File: src/rtl/stack_cache_line_fetch_unit.sv
// Line-fetch engine for the stack cache. Fetch commands are queued, each one
// waits until its destination slot is clean, then a single line read is issued
// and the returned beats are streamed into line storage. A done pulse marks the
// slot ready. Cancel flushes queued work and squashes any read already in flight.
//
// state      | meaning
// -----------+----------------------------------------------------------
// IDLE       | nothing in progress; pop the next command if one is queued
// WAIT_CLEAN | holding the current command until its slot has no dirty data
// REQ        | line read offered to memory, waiting for acceptance
// BEAT       | collecting response beats (fills suppressed when squashed)
// DONE       | final beat written this cycle; done pulse asserted
module stack_cache_line_fetch_unit #(
  parameter int ADDR_WIDTH  = 16,
  parameter int DATA_WIDTH  = 16,
  parameter int LINE_BEATS  = 4,
  parameter int QUEUE_DEPTH = 4
) (
  input  logic                          clk,
  input  logic                          sync_rst,
  input  logic                          clk_en,
  input  logic                          cmd_valid,
  output logic                          cmd_ready,
  input  logic [ADDR_WIDTH-1:0]         cmd_addr,
  input  logic [1:0]                    cmd_slot,
  input  logic                          cancel,
  input  logic [3:0]                    slot_clean,
  output logic                          mem_req_valid,
  input  logic                          mem_req_ready,
  output logic [ADDR_WIDTH-1:0]         mem_req_addr,
  input  logic                          mem_resp_valid,
  input  logic [DATA_WIDTH-1:0]         mem_resp_data,
  output logic                          fill_we,
  output logic [1:0]                    fill_slot,
  output logic [$clog2(LINE_BEATS)-1:0] fill_beat,
  output logic [DATA_WIDTH-1:0]         fill_data,
  output logic                          done_valid,
  output logic [1:0]                    done_slot,
  output logic                          busy
);

  localparam int BEAT_W = $clog2(LINE_BEATS);
  localparam int PTR_W  = $clog2(QUEUE_DEPTH);
  localparam int CNT_W  = PTR_W + 1;
  localparam int OFS_W  = $clog2(LINE_BEATS * DATA_WIDTH / 8);
  localparam logic [ADDR_WIDTH-1:0] ALIGN_MASK = ~(ADDR_WIDTH'((1 << OFS_W) - 1));
  localparam logic [BEAT_W-1:0]     LAST_BEAT  = BEAT_W'(LINE_BEATS - 1);

  typedef enum logic [2:0] {
    S_IDLE,
    S_WAIT_CLEAN,
    S_REQ,
    S_BEAT,
    S_DONE
  } state_t;

  state_t                  state;
  logic [ADDR_WIDTH-1:0]   cur_addr;
  logic [1:0]              cur_slot;
  logic [BEAT_W-1:0]       beat_cnt;
  logic                    squash;

  logic [ADDR_WIDTH-1:0]   q_addr [QUEUE_DEPTH];
  logic [1:0]              q_slot [QUEUE_DEPTH];
  logic [PTR_W-1:0]        rd_ptr;
  logic [PTR_W-1:0]        wr_ptr;
  logic [CNT_W-1:0]        count;

  logic                    full;
  logic                    push;
  logic                    pop;
  logic [PTR_W-1:0]        wr_idx;

  assign full      = (count == CNT_W'(QUEUE_DEPTH));
  assign cmd_ready = !full;
  assign push      = cmd_valid && !full;
  // A cancelled unit does not start the next command in the same cycle.
  assign pop       = (state == S_IDLE) && (count != '0) && !cancel;
  // A command arriving together with cancel becomes the only entry, at slot 0.
  assign wr_idx    = cancel ? '0 : wr_ptr;

  assign mem_req_addr = cur_addr;
  assign busy         = (state != S_IDLE) || (count != '0);

  // Command storage; entries are only read when the count says they are valid.
  always_ff @(posedge clk) begin
    if (clk_en && push) begin
      q_addr[wr_idx] <= cmd_addr & ALIGN_MASK;
      q_slot[wr_idx] <= cmd_slot;
    end
  end

  // Queue pointers and occupancy, with cancel flushing everything but a same-cycle push.
  always_ff @(posedge clk or posedge sync_rst) begin
    if (sync_rst) begin
      rd_ptr <= '0;
      wr_ptr <= '0;
      count  <= '0;
    end else if (clk_en) begin
      if (cancel) begin
        rd_ptr <= '0;
        wr_ptr <= push ? PTR_W'(1) : '0;
        count  <= push ? CNT_W'(1) : '0;
      end else begin
        if (push) wr_ptr <= wr_ptr + PTR_W'(1);
        if (pop)  rd_ptr <= rd_ptr + PTR_W'(1);
        case ({push, pop})
          2'b10:   count <= count + CNT_W'(1);
          2'b01:   count <= count - CNT_W'(1);
          default: count <= count;
        endcase
      end
    end
  end

  // Fetch sequencer with registered request, fill and done outputs.
  always_ff @(posedge clk or posedge sync_rst) begin
    if (sync_rst) begin
      state         <= S_IDLE;
      cur_addr      <= '0;
      cur_slot      <= '0;
      beat_cnt      <= '0;
      squash        <= 1'b0;
      mem_req_valid <= 1'b0;
      fill_we       <= 1'b0;
      fill_slot     <= '0;
      fill_beat     <= '0;
      fill_data     <= '0;
      done_valid    <= 1'b0;
      done_slot     <= '0;
    end else if (clk_en) begin
      fill_we    <= 1'b0;
      done_valid <= 1'b0;
      case (state)
        S_IDLE: begin
          squash <= 1'b0;
          if (pop) begin
            cur_addr <= q_addr[rd_ptr];
            cur_slot <= q_slot[rd_ptr];
            state    <= S_WAIT_CLEAN;
          end
        end
        S_WAIT_CLEAN: begin
          if (cancel) begin
            state <= S_IDLE;
          end else if (slot_clean[cur_slot]) begin
            mem_req_valid <= 1'b1;
            state         <= S_REQ;
          end
        end
        S_REQ: begin
          // Once memory takes the request the beats will arrive regardless,
          // so a simultaneous cancel only squashes the fill.
          if (mem_req_ready) begin
            mem_req_valid <= 1'b0;
            beat_cnt      <= '0;
            squash        <= cancel;
            state         <= S_BEAT;
          end else if (cancel) begin
            mem_req_valid <= 1'b0;
            state         <= S_IDLE;
          end
        end
        S_BEAT: begin
          if (cancel) squash <= 1'b1;
          if (mem_resp_valid) begin
            beat_cnt <= beat_cnt + BEAT_W'(1);
            if (!squash && !cancel) begin
              fill_we   <= 1'b1;
              fill_slot <= cur_slot;
              fill_beat <= beat_cnt;
              fill_data <= mem_resp_data;
            end
            if (beat_cnt == LAST_BEAT) begin
              if (squash || cancel) begin
                state <= S_IDLE;
              end else begin
                done_valid <= 1'b1;
                done_slot  <= cur_slot;
                state      <= S_DONE;
              end
            end
          end
        end
        S_DONE: begin
          state <= S_IDLE;
        end
        default: begin
          state <= S_IDLE;
        end
      endcase
    end
  end

endmodule

File: config.mk
export PLATFORM = asap7
export DESIGN_NAME = stack_cache_line_fetch_unit
export DESIGN_NICKNAME = d
export VERILOG_FILES = /design/src/rtl/stack_cache_line_fetch_unit.sv
export SDC_FILE = /design/constraint.sdc
export NUM_CORES = 1
export LEC_CHECK = 0
export ABC_AREA = 1
export BUFFER_PORTS_ARGS = -buffer_cell BUFx2_ASAP7_75t_R
export CAP_MARGIN = 0
export CORE_MARGIN = 1.5
export CORE_UTILIZATION = 29
export CORNER = TC
export CTS_BUF_LIST = BUFx8_ASAP7_75t_R BUFx16f_ASAP7_75t_R
export DETAILED_ROUTE_END_ITERATION = 6
export SETUP_SLACK_MARGIN = 5.0
export SLEW_MARGIN = 20
export SYNTH_ARGS = -nofsm -noshare
export SYNTH_HDL_FRONTEND = slang
export SYNTH_SLANG_ARGS = --single-unit
export TNS_END_PERCENT = 100
File: constraint.sdc
# times in ps, capacitances in fF
create_clock -name clk -period 540 [get_ports clk]
set_clock_uncertainty 15 [all_clocks]
set_input_delay 108 -clock clk [delete_from_list [all_inputs] [get_ports clk]]
set_output_delay 108 -clock clk [all_outputs]
set_load 10 [all_outputs]
==> flow_summary.json, run 1 <==
{
  "critPathArrivalTime_ps": 279,
  "power_density_nw_per_um2": 14200,
  "finalSetupTns_ps": 0,
  "grt_pass1_vias": 4720,
  "core.rowCount": 60,
  "setup_viol": 0,
  "cp_slowest_stage_delay_ps": 84,
  "overflow": 0,
  "m3_length_um": 708,
  "grt_pass1_wl_um": 2500,
  "r2r_cells": 8,
  "gp_congestion": 0.538,
  "cts_tree": "built",
  "cts_root_buffer": "BUFx8",
  "start_util": 0.294,
  "grtUsagem4": 0.0198,
  "startpoint_type": "flop",
  "fp.coreArea_um2": 265,
  "busiest_layer": "M2",
  "crit_path_max_fanout": 6,
  "viasPerCell": 6.32,
  "worst_hold_slack_ps": 36.6,
  "status": "complete, no violations",
  "first_pass_iters": 4,
  "leakage_nw": 76.6,
  "synth.avg_cell_area_um2": 0.136,
  "worst_slew_margin_rel": 0.483,
  "peakVddDrop_mv": 4.74,
  "timing.final.crit_share": 0.744,
  "port_buffers": 81,
  "ys.flop_type": "DFFHQNx1",
  "insertedDiodeCount": 0,
  "synth.yosys.seq_area_share": 0.482,
  "rsz0062_at_grt": "no",
  "final_hold_viol_count": 0,
  "post_synth_num_cell_types": 29,
  "r2r_end": "cur_slot[1]$_DFFE_PP0P_",
  "grt_max_degree": 36,
  "routed_wl_um": 1580,
  "rr_startpoint": "count[0]$_DFFE_PP0P_",
  "fmax_mhz": 2490,
  "grt_usage": 0.0510,
  "final_cells": 834,
  "drc": 0,
  "async_reset_ff_frac": 0.469,
  "die_w_um": 19.4,
  "wl_m2_um": 699,
  "min_to": "q_addr[3][4]$_DFFE_PP_",
  "nNetsFinal": 746,
  "min_period_ps": 402,
  "die-area_um2": 377,
  "worst_slew_pin_slew_ps": 165,
  "drtAntennaViolNets": 0,
  "critPathCaptureType": "output pin",
  "vias": 5271,
  "fillers": 1316,
  "slowest_stage": "DFFASRHQNx1",
  "ctsResizeCount": 0,
  "min_path_type": "reg2reg",
  "wl_per_cell_um": 1.90,
  "reg2reg_slack_ps": 165,
  "dp_cells": 802,
  "cts_setup_buffers": 0,
  "syn2layout_area_growth_pct": 22.6,
  "layout-drive-gt1-share": 0.273,
  "cap_violations": 0,
  "layout_commonest_cell": "AO21x1",
  "slew_violations": 0,
  "path_delay_family": "flip-flops",
  "cts_hold_buf": 0,
  "ys_warn_count": 1,
  "critPathKind": "reg2out",
  "clk_pin_slew_ps": 13,
  "clk_latency_ps": 80,
  "min_from": "q_addr[3][4]$_DFFE_PP_",
  "cp.required_ps": 417,
  "die_h_um": 19.4,
  "synth_area_um2": 78.1,
  "m2_usage": 0.126,
  "hold_path_depth": 1,
  "drt_first_iter_violations": 82,
  "grt_util_m3": 0.0896,
  "crit_buf_inv": 1,
  "cts_num_sinks": 113,
  "setup.worst_path.start": "count[0]$_DFFE_PP0P_",
  "m4_length_um": 128,
  "io_pins": 88,
  "dp_hpwl_um": 1080,
  "synthCells": 572,
  "h-tree-depth": 4,
  "clk_path_buf_depth": 2,
  "layout_common_cells": "AO21x1, BUFx2, NAND2x1",
  "ys_ff_latch": 113,
  "cp_cell_sequence": "NAND2x2 > NOR2x2 > NAND2x1 > BUFx2",
  "cts_buffers": 17
}
flip-flops by register name, summed over array words and instances (netlist names), 2 cells and up:
name	cells
done_slot	2
fill_slot	2
rd_ptr	2
wr_ptr	2
beat_cnt	2
state	3
count	3
fill_beat	2
cur_slot	2
fill_data	16
q_addr	52
q_slot	8
mem_req_addr	13
how the worst max path moves through the flow:
| stage | end | cells past startpoint |
|---|---|---|
| floorplan | q_slot[0][0]$_DFFE_PP_ | 8 |
| global placement | done_slot[1]$_DFFE_PP0P_ | 8 |
| detailed placement | done_slot[0]$_DFFE_PP0P_ | 8 |
| CTS | busy | 4 |
| global route | busy | 4 |
| finish | busy | 4 |
cells by family (layout without fill, tap and decap cells):
kind of cell    count (synthesis)  in the layout  synth area share
compound gates                212            212             0.268
simple gates                  147            147             0.177
flops                         113            113             0.482
buf+inv                        98            186            0.0728
other cells                     2             56           0.00112
metal layers:
layer	part of all wire	vias up
M1	-	2080
M2	0.44	2926
M3	0.45	225
M4	0.081	40
M5	0.028	0
M6	0	0
M7	0	-
cells in the mapped netlist (7+ instances only):
cell / number / share of area
AND2x2: 7 / 0.0078
AND3x1: 24 / 0.027
AO21x1: 109 / 0.12
AOI21x1: 18 / 0.027
BUFx2: 24 / 0.022
DFFASRHQNx1: 53 / 0.26
DFFHQNx1: 60 / 0.22
INVx1: 58 / 0.032
NAND2x1: 62 / 0.069
NOR2x1: 37 / 0.041
OA21x2: 49 / 0.064
OAI21x1: 32 / 0.048
final cells by class:
type                       instances  area, µm²  area share
sequential                       113       37.6       0.393
multi-input combinational        359       34.7       0.363
timing repair buffer              89       6.60      0.0690
clock buffer                      20       6.12      0.0640
tap                              120       3.50      0.0366
inverter                          65       2.99      0.0312
tie                               56       2.45      0.0256
clock inverter                    12       1.74      0.0181
through the flow:
step / power (mW) / util / worst slack, ps / instance area, µm²
CTS: 1.37 / 0.361 / 135 / 95.7
global route: 1.41 / 0.361 / 127 / 95.7
detailed placement: 0.981 / 0.331 / 132 / 87.8
finish: 1.36 / 0.361 / 138 / 95.7
floorplan: 0.906 / - / 212 / 80.4
global placement: 0.979 / 0.331 / 135 / 87.8
report_power, final:
group	internal, mW	switching, mW	leakage (nW)	total [mW]
sequential	0.402	0.0802	21.9	0.482
clock	0.251	0.138	11.0	0.390
combinational	0.199	0.291	43.6	0.490
Note: power is estimated with default switching activity, not from simulation.
==> run 2: changes to the inputs <==
Clock period 540 ps to 330 ps, I/O delays scaled along.
==> run 2 against run 1 <==
Effect of this change: clock-buffer cell count decreased by 1; combinational power increased by 77%; critical path depth increased by 1; register-to-register slack worse by 150 ps; die area did not move; the run now ends with negative hold slack unresolved; sequential cell count did not move.
==> flow_summary.json, run 2 (same netlist as run 1, synthesis figures left out) <==
{
  "grt_pass1_wl_um": 2560,
  "critPathArrivalTime_ps": 243,
  "cap_violations": 0,
  "layout-drive-gt1-share": 0.308,
  "first_pass_iters": 4,
  "p_int_mw": 1.42,
  "clk_path_buf_depth": 2,
  "r2r_end": "fill_data[14]$_DFFE_PP0P_",
  "slew_violations": 0,
  "grt_pass1_vias": 5042,
  "swShare": 0.377,
  "h-tree-depth": 4,
  "viasPerCell": 6.23,
  "reg2reg_slack_ps": 17,
  "cts_buffers": 17,
  "routed_wl_um": 1590,
  "final_hold_viol_count": 1,
  "cts_num_sinks": 113,
  "total_power_mw": 2.27,
  "die_h_um": 19.4,
  "crit_path_max_fanout": 2,
  "vias": 5416,
  "power_density_nw_per_um2": 22800,
  "cts_tree": "built",
  "nNetsFinal": 782,
  "cp_slowest_stage_delay_ps": 68,
  "core.rowCount": 60,
  "min_path_type": "in2async",
  "setup_viol": 0,
  "largest_register_ff_count": 52,
  "regMostFlops": "q_addr",
  "die_w_um": 19.4,
  "syn2layout_area_growth_pct": 27.6,
  "layout_common_cells": "AO21x1, BUFx2, NAND2x1",
  "pwr-share-seq": 0.338,
  "port_buffers": 81,
  "setup_ws_ps": 6.14,
  "r2r_cells": 7,
  "cp_cell_sequence": "NAND2x2 > BUFx6f > NOR2x2 > NAND2x1 > BUFx6f",
  "p_comb_frac": 0.382,
  "startpoint_type": "flop",
  "drtAntennaViolNets": 0,
  "cts_root_buffer": "BUFx8",
  "fp.coreArea_um2": 265,
  "leakage_nw": 82.0,
  "overflow": 0,
  "clk_pin_slew_ps": 13,
  "io_pins": 88,
  "min_period_ps": 324,
  "worst_slew_pin_slew_ps": 134,
  "p_switching_mw": 0.856,
  "worst_hold_slack_ps": -0.870,
  "m4_length_um": 123,
  "post-place-ws_ps": 10.5,
  "die-area_um2": 377,
  "rr_startpoint": "state[0]$_DFFE_PP0P_",
  "insertedDiodeCount": 0,
  "drc": 0,
  "rsz0062_at_grt": "yes",
  "worst_slew_margin_rel": 0.580,
  "m3_length_um": 720,
  "wl_per_cell_um": 1.83,
  "clk_latency_ps": 78,
  "status": "complete, but fails checks",
  "violations": "negative hold slack",
  "critPathCaptureType": "output pin",
  "start_util": 0.294,
  "layout_commonest_cell": "AO21x1",
  "timing.final.crit_share": 0.981,
  "wl_m2_um": 706,
  "peakVddDrop_mv": 7.66,
  "crit_path_frequent_cell": "BUFx6f",
  "slowest_stage": "DFFASRHQNx1",
  "critPathKind": "reg2out",
  "fmax_mhz": 3090,
  "dp_hpwl_um": 1090,
  "grt_usage": 0.0519,
  "grt_max_degree": 33,
  "cp.required_ps": 249,
  "drt_first_iter_violations": 155,
  "finalSetupTns_ps": 0,
  "clock_power_share": 0.279,
  "gp_congestion": 0.544
}
==> run 2: cell types whose count changed in the layout (fill, tap and decap cells not counted) <==
| cell | before | now |
|---|---|---|
| INVx5 | 2 | 1 |
| CKINVDCx6p67 | 0 | 2 |
| INVx6 | 2 | 4 |
| INVx2 | 8 | 6 |
| BUFx6f | 0 | 8 |
| BUFx16f | 18 | 17 |
| BUFx3 | 8 | 22 |
| BUFx4f | 0 | 2 |
| BUFx2 | 81 | 93 |
==> run 2: cell type report <==
| type | count | area (µm²) |
|---|---|---|
| Sequential cell | 113 | 37.6 |
| Timing Repair Buffer | 125 | 10.1 |
| Multi-Input combinational cell | 359 | 34.7 |
| Tap cell | 120 | 3.50 |
| Tie cell | 56 | 2.45 |
| Fill cell | 1310 | 165 |
| Clock buffer | 19 | 5.80 |
| Inverter | 65 | 2.99 |
| Clock inverter | 13 | 2.45 |
==> run 2: through the flow <==
stage,instances,utilization,area [µm²]
2_1_floorplan,626,-,80.4
3_3_place_gp,814,0.336,89.2
3_5_place_dp,814,0.336,89.2
4_1_cts,862,0.373,98.8
5_1_grt,870,0.376,99.6
6_report,870,0.376,99.6
==> run 2: worst max-delay path by stage <==
| stage | from | to | slack, ps | cells after the start |
|---|---|---|---|---|
| 5_1_grt | count[0]$_DFFE_PP0P_ | busy | -4 | 5 |
| 6_report | count[0]$_DFFE_PP0P_ | busy | 6 | 5 |
| 3_5_place_dp | count[0]$_DFFE_PP0P_ | rd_ptr[1]$_DFFE_PP0P_ | 11 | 9 |
| 3_3_place_gp | count[0]$_DFFE_PP0P_ | rd_ptr[1]$_DFFE_PP0P_ | 15 | 9 |
| 4_1_cts | count[1]$_DFFE_PP0P_ | busy | 2 | 5 |
| 2_1_floorplan | count[0]$_DFFE_PP0P_ | cur_slot[0]$_DFFE_PP0P_ | 12 | 9 |
==> run 2: metal layers <==
layer  GRT usage  part of all wire
M2         0.127              0.44
M3        0.0922              0.45
M4        0.0201             0.077
M5        0.0161             0.026
M6             0                 0
M7             0                 0
==> run 2: critical path: cells and delay by family (launching register included) <==
kind | cells | cell delay [ps]
flops | 1 | 68
simple gates | 3 | 51
buf+inv | 2 | 46
==> run 2: timing repair <==
action / in CTS / in global routing
cloned: 0 / 2
hold endpoints to repair: 10 / 3
setup buffers: 6 / 3
hold buffers: 10 / 3
setup endpoints to repair: 2 / 21
resized for setup: 5 / 5
pin swaps: 2 / 3
==> run 2: power by group through the flow <==
stage / clock network (mW) / logic, mW / registers (mW)
final: 0.635 / 0.869 / 0.768
after global routing: 0.659 / 0.910 / 0.780
after CTS: 0.642 / 0.869 / 0.770
after detailed placement: 0 / 0.837 / 0.785
after global placement: 0 / 0.833 / 0.784
after floorplan: 0 / 0.702 / 0.781
